## config.mk

```make
export PLATFORM = asap7
export DESIGN_NAME = serial_subtractor
export DESIGN_NICKNAME = d
export VERILOG_FILES = /design/src/rtl/serial_subtractor.sv
export SDC_FILE = /design/constraint.sdc
export NUM_CORES = 1
export LEC_CHECK = 0
export ABC_AREA = 1
export BUFFER_PORTS_ARGS = -buffer_cell BUFx2_ASAP7_75t_R
export CORE_MARGIN = 2.5
export CORE_UTILIZATION = 47
export CORNER = BC
export DETAILED_ROUTE_END_ITERATION = 10
export PLACE_DENSITY = 0.81
export SYNTH_ARGS = -nofsm -noshare
export SYNTH_HDL_FRONTEND = slang
export SYNTH_SLANG_ARGS = --single-unit
```

## constraint.sdc

```tcl
# times in ps, capacitances in fF
create_clock -name clk -period 130 [get_ports clk]
set_input_delay 26 -clock clk [delete_from_list [all_inputs] [get_ports clk]]
set_output_delay 26 -clock clk [all_outputs]
set_load 1 [all_outputs]
```

## src/rtl/serial_subtractor.sv

```systemverilog
// rtl/serial_subtractor.sv - bit-serial a - b - bin, LSB first, one full-subtractor cell and a borrow flop.
module serial_subtractor #(
  parameter int WIDTH = 4
) (
  input  logic             clk,
  input  logic             rst,
  input  logic             start,
  input  logic [WIDTH-1:0] a,
  input  logic [WIDTH-1:0] b,
  input  logic             bin,
  output logic             busy,
  output logic             done,
  output logic [WIDTH-1:0] d,
  output logic             bout
);

  localparam int CW = $clog2(WIDTH);
  localparam logic [CW-1:0] LAST_BIT = CW'(WIDTH - 1);

  typedef enum logic [1:0] {
    IDLE = 2'd0,
    RUN  = 2'd1,
    DONE = 2'd2
  } state_t;

  state_t          state_q;
  logic [WIDTH-1:0] sa_q;
  logic [WIDTH-1:0] sb_q;
  logic [WIDTH-1:0] sr_q;
  logic [WIDTH-1:0] d_q;
  logic [CW-1:0]    cnt_q;
  logic             br_q;
  logic             bout_q;
  logic             busy_q;
  logic             done_q;

  logic             diff_bit;
  logic             br_d;
  logic [WIDTH-1:0] sr_d;

  // The single full-subtractor cell operating on the current LSBs.
  assign diff_bit = sa_q[0] ^ sb_q[0] ^ br_q;
  assign br_d     = (~sa_q[0] & sb_q[0]) | (~(sa_q[0] ^ sb_q[0]) & br_q);
  assign sr_d     = {diff_bit, sr_q[WIDTH-1:1]};

  always_ff @(posedge clk or posedge rst) begin
    if (rst) begin
      state_q <= IDLE;
      sa_q    <= '0;
      sb_q    <= '0;
      sr_q    <= '0;
      d_q     <= '0;
      cnt_q   <= '0;
      br_q    <= 1'b0;
      bout_q  <= 1'b0;
      busy_q  <= 1'b0;
      done_q  <= 1'b0;
    end else begin
      case (state_q)
        IDLE: begin
          done_q <= 1'b0;
          if (start) begin
            sa_q    <= a;
            sb_q    <= b;
            br_q    <= bin;
            sr_q    <= '0;
            cnt_q   <= '0;
            busy_q  <= 1'b1;
            state_q <= RUN;
          end
        end
        RUN: begin
          sa_q  <= sa_q >> 1;
          sb_q  <= sb_q >> 1;
          br_q  <= br_d;
          sr_q  <= sr_d;
          cnt_q <= cnt_q + 1'b1;
          // Results are published only here so d/bout hold through the next RUN.
          if (cnt_q == LAST_BIT) begin
            d_q     <= sr_d;
            bout_q  <= br_d;
            busy_q  <= 1'b0;
            done_q  <= 1'b1;
            state_q <= DONE;
          end
        end
        DONE: begin
          done_q  <= 1'b0;
          state_q <= IDLE;
        end
        default: begin
          busy_q  <= 1'b0;
          done_q  <= 1'b0;
          state_q <= IDLE;
        end
      endcase
    end
  end

  assign busy = busy_q;
  assign done = done_q;
  assign d    = d_q;
  assign bout = bout_q;

endmodule

```

==> results of run 1 <==
==> path summary, 6_finish.rpt <==
kind                                     start                  end  slack, ps  depth (start not counted)
max                        sb_q[0]$_DFFE_PP0P_  sr_q[3]$_DFFE_PP0P_        -21                          5
min                                       b[2]  sb_q[2]$_DFFE_PP0P_          2                          3
max reg2reg                sb_q[0]$_DFFE_PP0P_  sr_q[3]$_DFFE_PP0P_        -21                          5
min reg2reg                sr_q[1]$_DFFE_PP0P_  sr_q[1]$_DFFE_PP0P_         38                          1
max in group asynchronous                  rst  sa_q[2]$_DFFE_PP0P_         70                          4
min in group asynchronous                  rst     done$_DFFE_PP0P_         12                          3
==> repair_timing <==
item,4_1_cts,5_1_grt
gates resized for setup,11,0
setup buffers,11,3
hold endpoints to repair,7,0
hold buffers,3,0
endpoints found under the setup margin,27,29
pin swaps,13,7
cloned,0,0
==> flip-flops by register name (all words and copies together), names as in the netlist <==
signal	count
done	1
state_q	2
d	4
br_q	1
cnt_q	2
busy	1
bout	1
sb_q	4
sr_q	3
sa_q	4
==> synth_stat cells <==
cell type / count
OR2x2: 2
NAND3x1: 6
TIEHIx1: 1
AND2x2: 2
NOR2x1: 5
OAI21x1: 17
BUFx12f: 2
INVx2: 1
INVx3: 1
INVx1: 21
DFFASRHQNx1: 23
FAx1: 1
OAI22x1: 5
OA21x2: 2
AO21x1: 1
BUFx6f: 2
INVx8: 2
AOI21x1: 7
NAND2x2: 2
NOR2x2: 7
NAND2x1: 8
INVx4: 4
==> worst max-delay path: stages (launching register included) <==
cell and delay [ps]:
DFFASRHQNx1 60, INVx8 9, FAx1 35, BUFx3 19, INVx2 5, OAI22x1 9
==> cell families (layout without fill, tap and decap cells) <==
logic type	count (synthesis)	in the layout	share of synthesized area [%]
other	1	23	0.230
adders and majority gates	1	1	1.07
AOI/OAI and AO/OA	32	32	20.0
buffers and inverters	33	87	13.2
and+or+nand+nor	32	32	19.7
DFF	23	23	45.8
==> metal layers <==
layer	vias to the layer above	track usage [%]
M1	501	-
M2	666	6.59
M3	39	7.48
M4	18	1.59
M5	0	1.59
M6	0	0
M7	-	0
==> cell usage in the layout, fill, tap and decap left out <==
master / synthesis / routed
NAND2x2: 2 / 3
DFFASRHQNx1: 23 / 23
BUFx3: 0 / 31
TIEHIx1: 1 / 23
BUFx6f: 2 / 9
NOR2x1: 5 / 5
BUFx2: 0 / 18
AOI21x1: 7 / 7
INVx1: 21 / 20
NAND2x1: 8 / 7
INVx3: 1 / 1
INVx4: 4 / 4
OA21x2: 2 / 2
INVx8: 2 / 2
OAI22x1: 5 / 5
AO21x1: 1 / 1
INVx2: 1 / 2
NOR2x2: 7 / 7
OAI21x1: 17 / 17
OR2x2: 2 / 2
NAND3x1: 6 / 6
FAx1: 1 / 1
AND2x2: 2 / 2
==> power groups by stage <==
| stage | logic [uW] | clock network [uW] | registers [uW] |
|---|---|---|---|
| 5_1_grt | 1190 | 132 | 532 |
| 3_5_place_dp | 982 | 0 | 538 |
| 3_3_place_gp | 966 | 0 | 536 |
| 6_report | 1140 | 119 | 523 |
| 2_1_floorplan | 746 | 0 | 549 |
| 4_1_cts | 1120 | 123 | 525 |
==> cell type report <==
| class | count | area share (%) |
|---|---|---|
| sequential | 23 | 33.7 |
| clock buffer | 4 | 1.13 |
| tap | 44 | 4.95 |
| multi-input combinational | 65 | 30.3 |
| tie | 23 | 3.89 |
| inverter | 29 | 6.59 |
| timing repair buffer | 54 | 19.5 |
==> per-stage QoR <==
step	instances	worst slack (ps)	hold slack [ps]	util, %
2_1_floorplan	144	-14.0	25.5	-
3_3_place_gp	221	-16.5	37.8	63.8
3_5_place_dp	221	-20.9	38.0	63.8
4_1_cts	239	-19.6	1.27	68.3
5_1_grt	242	-25.3	0.0947	69.0
6_report	242	-21.1	2.22	69.0
==> impl_metrics.yaml, run 1 <==
timing:
  finalCritPeriodShare_pct: 116
  slew_headroom_pct: 78.8
  drv_slew: 0
  setup_viol: 26
  setup_ws_ps: -21.1
  tightest_slew_ps: 67.8
  hold_viol_final: 0
  period_needed_ps: 151
  finalClockSkew_ps: 3.01
  rsz0062_at_grt: "yes"
  max_freq_ghz: 6.62
  fin_tns_setup_ps: -161
grt:
  track_usage_pct: 3.55
  grt_pass1_vias: 1273
  overflow: 0
  grt_start_max_net_pins: 15
  grt_pass1_wl_um: 581
yosys:
  ys_ff_latch: 23
  synth_area_leader_cell: "DFFASRHQNx1"
  yosys_warnings: 1
  synthTopCellsByArea: "DFFASRHQNx1 (46%), OAI21x1 (10%), NOR2x2 (5.4%)"
  syn_inst: 122
  syn_avg_cell_area_um2: 0.156
  synth.distinct_cells: 22
  ys_seq_area_share_pct: 45.8
  syn-cell-area_um2: 19.1
  synth_top_area_share_pct: 45.8
die:
  die_area_um2: 129
  rows: 22
  die_y_um: 11.4
  coreArea_um2: 37.5
  start_util_pct: 50.8
  die_w_um: 11.4
  io_pins: 19
status:
  status: "complete, but fails checks"
  violations: "setup timing"
clock_network:
  cts_buffers: 3
  cts_root_buf: "BUFx2"
  insertion_delay_ps: 35
  cts_sinks: 23
  cts_tree: "built"
  clk_path_buf_depth: 2
  htreeDepth: 1
  clkSlewWorstSetupHoldPaths_ps: 26
detailed_routing:
  top_layer: "M5"
  dr.pass1.iters: 4
  drc: 0
  drt-initial-drc-count: 37
  m4_length_um: 28
  vias: 1224
  wl_m3_um: 180
  routed_wl_um: 343
  via_per_inst: 5.06
  wl_m2_um: 114
  detail_route.wl_per_cell_um: 1.42
  ant_nets: 0
min_path:
  hold_path_class: "in2reg"
power_and_ir_drop:
  p_total_uw: 1780
  p_sw_share_pct: 43.2
  p_switching_uw: 770
  power_frac_clock_pct: 6.7
  peakVddDrop_uv: 18400
  p_comb_share_pct: 64.0
  seqPwrFrac_pct: 29.3
  powerDensity_mw_per_mm2: 68900
  p_int_uw: 1010
  p_leak_uw: 0.0131
critical_path:
  cp.arrival_ps: 173
  crit_path_end_kind: "flop"
  criticalPathCategory: "reg2reg"
  startpoint_type: "flop"
  path_max_fanout: 2
  critPathRequiredTime_ps: 152
final_layout:
  num-nets-final: 212
  regArea_um2: 8.72
  drive_gt1_share_pct: 41.9
  diodes: 0
  final_area_um2: 25.9
  multi_input_area_um2: 7.84
  area_growth_pct: 35.9
  nFillCells: 193
run:
  max-cap-violations: 0
place:
  place_hpwl_um: 281
  numPortBuffers: 18
  place_congestion: 0.478
  placed_area_um2: 23.9
(Power assumes the default switching activity.)
==> inputs of run 2 (changes only) <==
--- a/config.mk
+++ b/config.mk
@@ -5,13 +5,13 @@
 export SDC_FILE = /design/constraint.sdc
 export NUM_CORES = 1
 export LEC_CHECK = 0
-export ABC_AREA = 1
+export ABC_AREA = 0
 export BUFFER_PORTS_ARGS = -buffer_cell BUFx2_ASAP7_75t_R
 export CORE_MARGIN = 2.5
 export CORE_UTILIZATION = 47
 export CORNER = BC
 export DETAILED_ROUTE_END_ITERATION = 10
-export PLACE_DENSITY = 0.81
+export PLACE_DENSITY = 0.82
 export SYNTH_ARGS = -nofsm -noshare
 export SYNTH_HDL_FRONTEND = slang
 export SYNTH_SLANG_ARGS = --single-unit
==> run 2 against run 1 <==
Effect of this change:
- the run still ends with setup timing unresolved
- worst hold slack gained 4.5 ps
- critical path type unchanged
- sequential cell count is the same
- critical endpoint is now d[3]$_DFFE_PP0P_
- sequential power grew 2%
- critical path depth shrank 1
- worst setup slack gained 3.9 ps
- first-iteration DRC count shrank 32%
- largest cell class unchanged
- routed wire length grew 2.0%
- largest power group unchanged
- clock skew shrank 0.17 ps
- cell count shrank 12%
- highest routed layer unchanged
==> impl_metrics.yaml, run 2 <==
final_layout:
  nFillCells: 152
  final_area_um2: 22.5
  regArea_um2: 8.72
  final_cell_mix: "BUFx3 (29), INVx1 (23), DFFASRHQNx1 (23), TIEHIx1 (23), BUFx2 (16)"
  diodes: 0
  drive_gt1_share_pct: 37.8
  fin_cells: 214
  layout_commonest_cell: "BUFx3"
  area_growth_pct: 37.5
  multi_input_area_um2: 6.01
  num-nets-final: 186
die:
  rows: 21
  coreArea_um2: 33.1
  die_w_um: 10.9
  die_y_um: 10.9
  start_util_pct: 49.6
  io_pins: 19
  die_area_um2: 119
yosys:
  synth_top_cells_by_count: "INVx1 (25), DFFASRHQNx1 (23), AND4x1 (10)"
  async_reset_ff_share_pct: 100
  syn_inst: 106
  synth_area_leader_cell: "DFFASRHQNx1"
  syn_avg_cell_area_um2: 0.155
  yosysMostFrequentCell: "INVx1"
  ys_seq_area_share_pct: 53.2
  synthTopCellsByArea: "DFFASRHQNx1 (53%), INVx1 (6.7%), AND4x1 (6.2%)"
  synth.distinct_cells: 25
  synth_top_area_share_pct: 53.2
  syn-cell-area_um2: 16.4
  synth_flop_cell: "DFFASRHQNx1"
  yosys_warnings: 1
  ys_ff_latch: 23
place:
  placed_area_um2: 20.6
  dp.cells: 196
  place_hpwl_um: 269
  place_congestion: 0.450
  pre_cts_ws_ps: -21.3
  numPortBuffers: 18
timing:
  rsz0062_at_grt: "yes"
  finalCritPeriodShare_pct: 113
  finalClockSkew_ps: 2.84
  period_needed_ps: 147
  slew_headroom_pct: 82.7
  setup_ws_ps: -17.2
  tightest_slew_ps: 55.2
  drv_slew: 0
  hold_viol_final: 0
  max_freq_ghz: 6.79
  setup_viol: 17
  whs_ps: 6.76
grt:
  grt_pass1_vias: 1224
  grt_start_max_net_pins: 24
  overflow: 0
  grt_pass1_wl_um: 575
  track_usage_pct: 3.58
clock_network:
  clk_path_buf_depth: 2
  cts_sinks: 23
  cts_root_buf: "BUFx2"
  insertion_delay_ps: 35
  cts_tree: "built"
  clkSlewWorstSetupHoldPaths_ps: 28
  htreeDepth: 1
  cts_buffers: 3
detailed_routing:
  ant_nets: 0
  vias: 1220
  via_per_inst: 5.70
  wl_m2_um: 122
  drt-initial-drc-count: 25
  dr.pass1.iters: 3
  m4_length_um: 30
  detail_route.wl_per_cell_um: 1.64
  wl_m3_um: 180
  routed_wl_um: 350
  drc: 0
power_and_ir_drop:
  power_frac_clock_pct: 7.8
  p_switching_uw: 570
  p_sw_share_pct: 37.4
  p_int_uw: 956
  p_leak_uw: 0.0104
  seqPwrFrac_pct: 35.1
  p_comb_share_pct: 57.1
  powerDensity_mw_per_mm2: 67700
  peakVddDrop_uv: 40800
critical_path:
  path_delay_family: "flip-flops"
  path_buf_inv: 1
  critPathSlowestCell: "DFFASRHQNx1"
  cp.arrival_ps: 183
  startpoint_type: "flop"
  criticalPathCategory: "reg2reg"
  cp_cell_sequence: "INVx1 > FAx1 > OR4x2 > OA21x2"
  crit_path_end_kind: "flop"
  path_max_fanout: 2
  critPathRequiredTime_ps: 166
  slowest_delay_ps: 47
min_path:
  hold_path_class: "in2async"
status:
  violations: "setup timing"
  status: "complete, but fails checks"
run:
  max-cap-violations: 0
## run 2: cell count changes after synthesis, sizes merged, moves of 3 or more
cell	before	now
NAND3	6	0
NAND2	10	1
NOR2	12	1
AO21	1	6
AO22	0	3
AOI21	7	4
OAI21	17	0
AND3	0	5
AND4	0	10
AOI221	0	5
## run 2: worst paths after layout
| kind | from | endpoint | slack [ps] | cells after the start |
|---|---|---|---|---|
| worst min register to register | sr_q[1]$_DFFE_PP0P_ | sr_q[1]$_DFFE_PP0P_ | 39 | 1 |
| max in group asynchronous | rst | sa_q[2]$_DFFE_PP0P_ | 107 | 3 |
| min in group clk | b[3] | sb_q[3]$_DFFE_PP0P_ | 12 | 3 |
| worst max register to register | sb_q[0]$_DFFE_PP0P_ | d[3]$_DFFE_PP0P_ | -17 | 4 |
| worst max-delay path | sb_q[0]$_DFFE_PP0P_ | d[3]$_DFFE_PP0P_ | -17 | 4 |
| worst min-delay path | rst | bout$_DFFE_PP0P_ | 7 | 3 |
## run 2: cells by family (layout without fill, tap and decap cells)
family	after synthesis	count (layout)	share of synthesized area [%]
buffers and inverters	32	76	10.4
AO/OA/AOI/OAI	27	27	21.6
flip-flops	23	23	53.2
AND/OR/NAND/NOR	22	22	13.3
adder cells (fa/ha/maj)	1	1	1.25
other	1	23	0.267
## run 2: final cells by class
class                   count  share of cell area [%]
clock buffers               4                    1.29
inverters                  27                    5.70
multi-input cells          50                    26.7
flip-flops and latches     23                    38.7
well taps                  42                    5.44
tie cells                  23                    4.47
repair buffers             45                    17.7
## run 2: through the flow
| stage | util [%] | total power [uW] | setup TNS [ps] |
|---|---|---|---|
| 4_1_cts | 66.7 | 1480 | -59.6 |
| 6_report | 68.1 | 1530 | -78.3 |
| 2_1_floorplan | - | 1060 | -54.9 |
| 5_1_grt | 68.1 | 1580 | -166 |
| 3_5_place_dp | 62.2 | 1240 | -72.4 |
| 3_3_place_gp | 62.2 | 1220 | -38.3 |
## run 2: worst min-delay path: stages
cell	delay, ps
BUFx2	10
INVx1	5
BUFx3	26
## run 2: layer usage
metal  part of all wire (%)  global-route usage, %
M5                      4.6                   1.35
M6                        0                      0
M2                       35                   7.17
M4                      8.6                   1.23
M3                       51                   7.56
M7                        0                      0
## run 2: repair_timing
item | in CTS | in global routing
setup buffers | 9 | 4
gates resized for setup | 11 | 6
pin swaps | 11 | 6
endpoints found under the setup margin | 21 | 27
hold endpoints to repair | 1 | 0
hold buffers | 1 | 0
## run 2: power by group through the flow
stage          sequential (uW)  combinational (uW)  clock, uW
2_1_floorplan              543                 513          0
3_3_place_gp               540                 678          0
3_5_place_dp               547                 690          0
4_1_cts                    535                 827        122
5_1_grt                    543                 910        128
6_report                   536                 871        119
==> inputs of run 3 (changes only) <==
--- a/config.mk
+++ b/config.mk
@@ -6,7 +6,7 @@
 export NUM_CORES = 1
 export LEC_CHECK = 0
 export ABC_AREA = 0
-export BUFFER_PORTS_ARGS = -buffer_cell BUFx2_ASAP7_75t_R
+export BUFFER_PORTS_ARGS = -buffer_cell BUFx4_ASAP7_75t_R
 export CORE_MARGIN = 2.5
 export CORE_UTILIZATION = 47
 export CORNER = BC
==> run 3 against run 2 <==
Effect of this change:
- the run still ends with setup timing unresolved
- sequential cell count unchanged
- first-iteration DRC count up 8.0%
- non-clock buffer count up 3
- fmax shrank 3.5%
==> impl_metrics.yaml, run 3 (synthesis results as in run 2) <==
detailed_routing:
  m4_length_um: 33
  drc: 0
  wl_m3_um: 180
  detail_route.wl_per_cell_um: 1.67
  drt-initial-drc-count: 27
  routed_wl_um: 363
  ant_nets: 0
  vias: 1262
  via_per_inst: 5.82
  wl_m2_um: 126
  dr.pass1.iters: 4
power_and_ir_drop:
  peakVddDrop_uv: 45900
  powerDensity_mw_per_mm2: 68500
  p_leak_uw: 0.0112
critical_path:
  rrSetupSlack_ps: -23
  startpoint_type: "flop"
  ff2ff_path_depth: 4
  critPathRequiredTime_ps: 164
  reg2reg_from: "sb_q[0]$_DFFE_PP0P_"
  cp.arrival_ps: 187
  criticalPathCategory: "reg2reg"
  r2r_end: "d[3]$_DFFE_PP0P_"
  crit_path_end_kind: "flop"
  path_max_fanout: 2
place:
  numPortBuffers: 18
  dp.cells: 199
  place_congestion: 0.450
  place_hpwl_um: 274
die:
  coreArea_um2: 33.1
  rows: 21
  die_area_um2: 119
  start_util_pct: 49.6
  die_w_um: 10.9
  io_pins: 19
  die_y_um: 10.9
timing:
  period_needed_ps: 153
  setup_ws_ps: -22.6
  hold_viol_final: 0
  finalClockSkew_ps: 3.32
  setup_viol: 22
  slew_headroom_pct: 83.6
  whs_ps: 4.14
  max_freq_ghz: 6.55
  tightest_slew_ps: 52.6
  finalCritPeriodShare_pct: 117
  drv_slew: 0
  rsz0062_at_grt: "yes"
  fin_tns_setup_ps: -111
run:
  max-cap-violations: 0
clock_network:
  cts_buffers: 3
  hold_buffers: 0
  cts_tree: "built"
  clkSlewWorstSetupHoldPaths_ps: 29
  cts_sinks: 23
  clk_path_buf_depth: 2
  cts_root_buf: "BUFx2"
  insertion_delay_ps: 36
  htreeDepth: 1
final_layout:
  diodes: 0
  post-route-util_pct: 70.5
  num-nets-final: 189
  drive_gt1_share_pct: 38.9
  layout_commonest_cell: "BUFx3"
  fin_cells: 217
  final_cell_mix: "BUFx3 (26), INVx1 (23), DFFASRHQNx1 (23), TIEHIx1 (23), BUFx4 (11)"
  area_growth_pct: 42.3
grt:
  grt_start_max_net_pins: 24
  grt_pass1_vias: 1199
  track_usage_pct: 3.67
  overflow: 0
  grt_pass1_wl_um: 579
min_path:
  whs_endpoint: "sb_q[3]$_DFFE_PP0P_"
  min_from: "b[3]"
  holdPathStages: 2
  hold_path_class: "in2reg"
status:
  violations: "setup timing"
  status: "complete, but fails checks"
## run 3: cell count changes in the layout (fill, tap and decap cells not counted), moves of 3 or more
cell and change:
BUFx2 -12, BUFx4f +7, BUFx3 -3, BUFx4 +11
## run 3: where the power goes
part           switching [uW]  internal (uW)
clock network            80.1           41.4
logic                     427            518
registers                87.3            444
## run 3: final cells by class
cell class | instances | area (um2)
fill | 157 | 9.74
sequential | 23 | 8.72
multi-input combinational | 50 | 6.01
timing repair buffer | 48 | 4.80
inverter | 27 | 1.28
tap | 42 | 1.22
tie | 23 | 1.01
clock buffer | 4 | 0.292
## run 3: worst max-delay path by stage
stage | startpoint | end | slack (ps) | cells past startpoint
floorplan | cnt_q[0]$_DFFE_PP0P_ | d[3]$_DFFE_PP0P_ | -12 | 4
global placement | sb_q[0]$_DFFE_PP0P_ | d[3]$_DFFE_PP0P_ | -13 | 4
finish | sb_q[0]$_DFFE_PP0P_ | d[3]$_DFFE_PP0P_ | -23 | 4
global route | sb_q[0]$_DFFE_PP0P_ | d[3]$_DFFE_PP0P_ | -22 | 4
detailed placement | sb_q[0]$_DFFE_PP0P_ | d[3]$_DFFE_PP0P_ | -19 | 4
CTS | sb_q[0]$_DFFE_PP0P_ | d[3]$_DFFE_PP0P_ | -20 | 4
## run 3: what timing repair did
| item | in CTS | in global routing |
|---|---|---|
| pin swaps | 8 | 5 |
| gates resized for setup | 14 | 4 |
| setup buffers | 10 | 2 |
| setup endpoints to repair | 20 | 27 |
| endpoints found under the hold margin | 0 | 0 |
| gates cloned | 1 | 1 |
## run 3: critical path, cell delays in order, from the launching register on
cell	delay, ps
DFFASRHQNx1	48
INVx1	13
FAx1	42
OR4x2	35
OA21x2	14
## run 3: per-stage QoR
stage / setup WS (ps) / cell area [um2] / total power [uW]
3_3_place_gp: -12.7 / 21.5 / 1290
6_report: -22.6 / 23.3 / 1600
4_1_cts: -19.7 / 22.9 / 1560
5_1_grt: -22.0 / 23.3 / 1650
3_5_place_dp: -19.1 / 21.5 / 1310
2_1_floorplan: -12.1 / 17.4 / 1060
## run 3: layer usage
| layer | vias to the layer above | share of wire, % | track usage (%) |
|---|---|---|---|
| M1 | 472 | - | - |
| M2 | 689 | 35 | 7.24 |
| M3 | 84 | 50 | 7.61 |
| M4 | 17 | 9.1 | 1.30 |
| M5 | 0 | 5.8 | 1.66 |
| M6 | 0 | 0 | 0 |
| M7 | - | 0 | 0 |
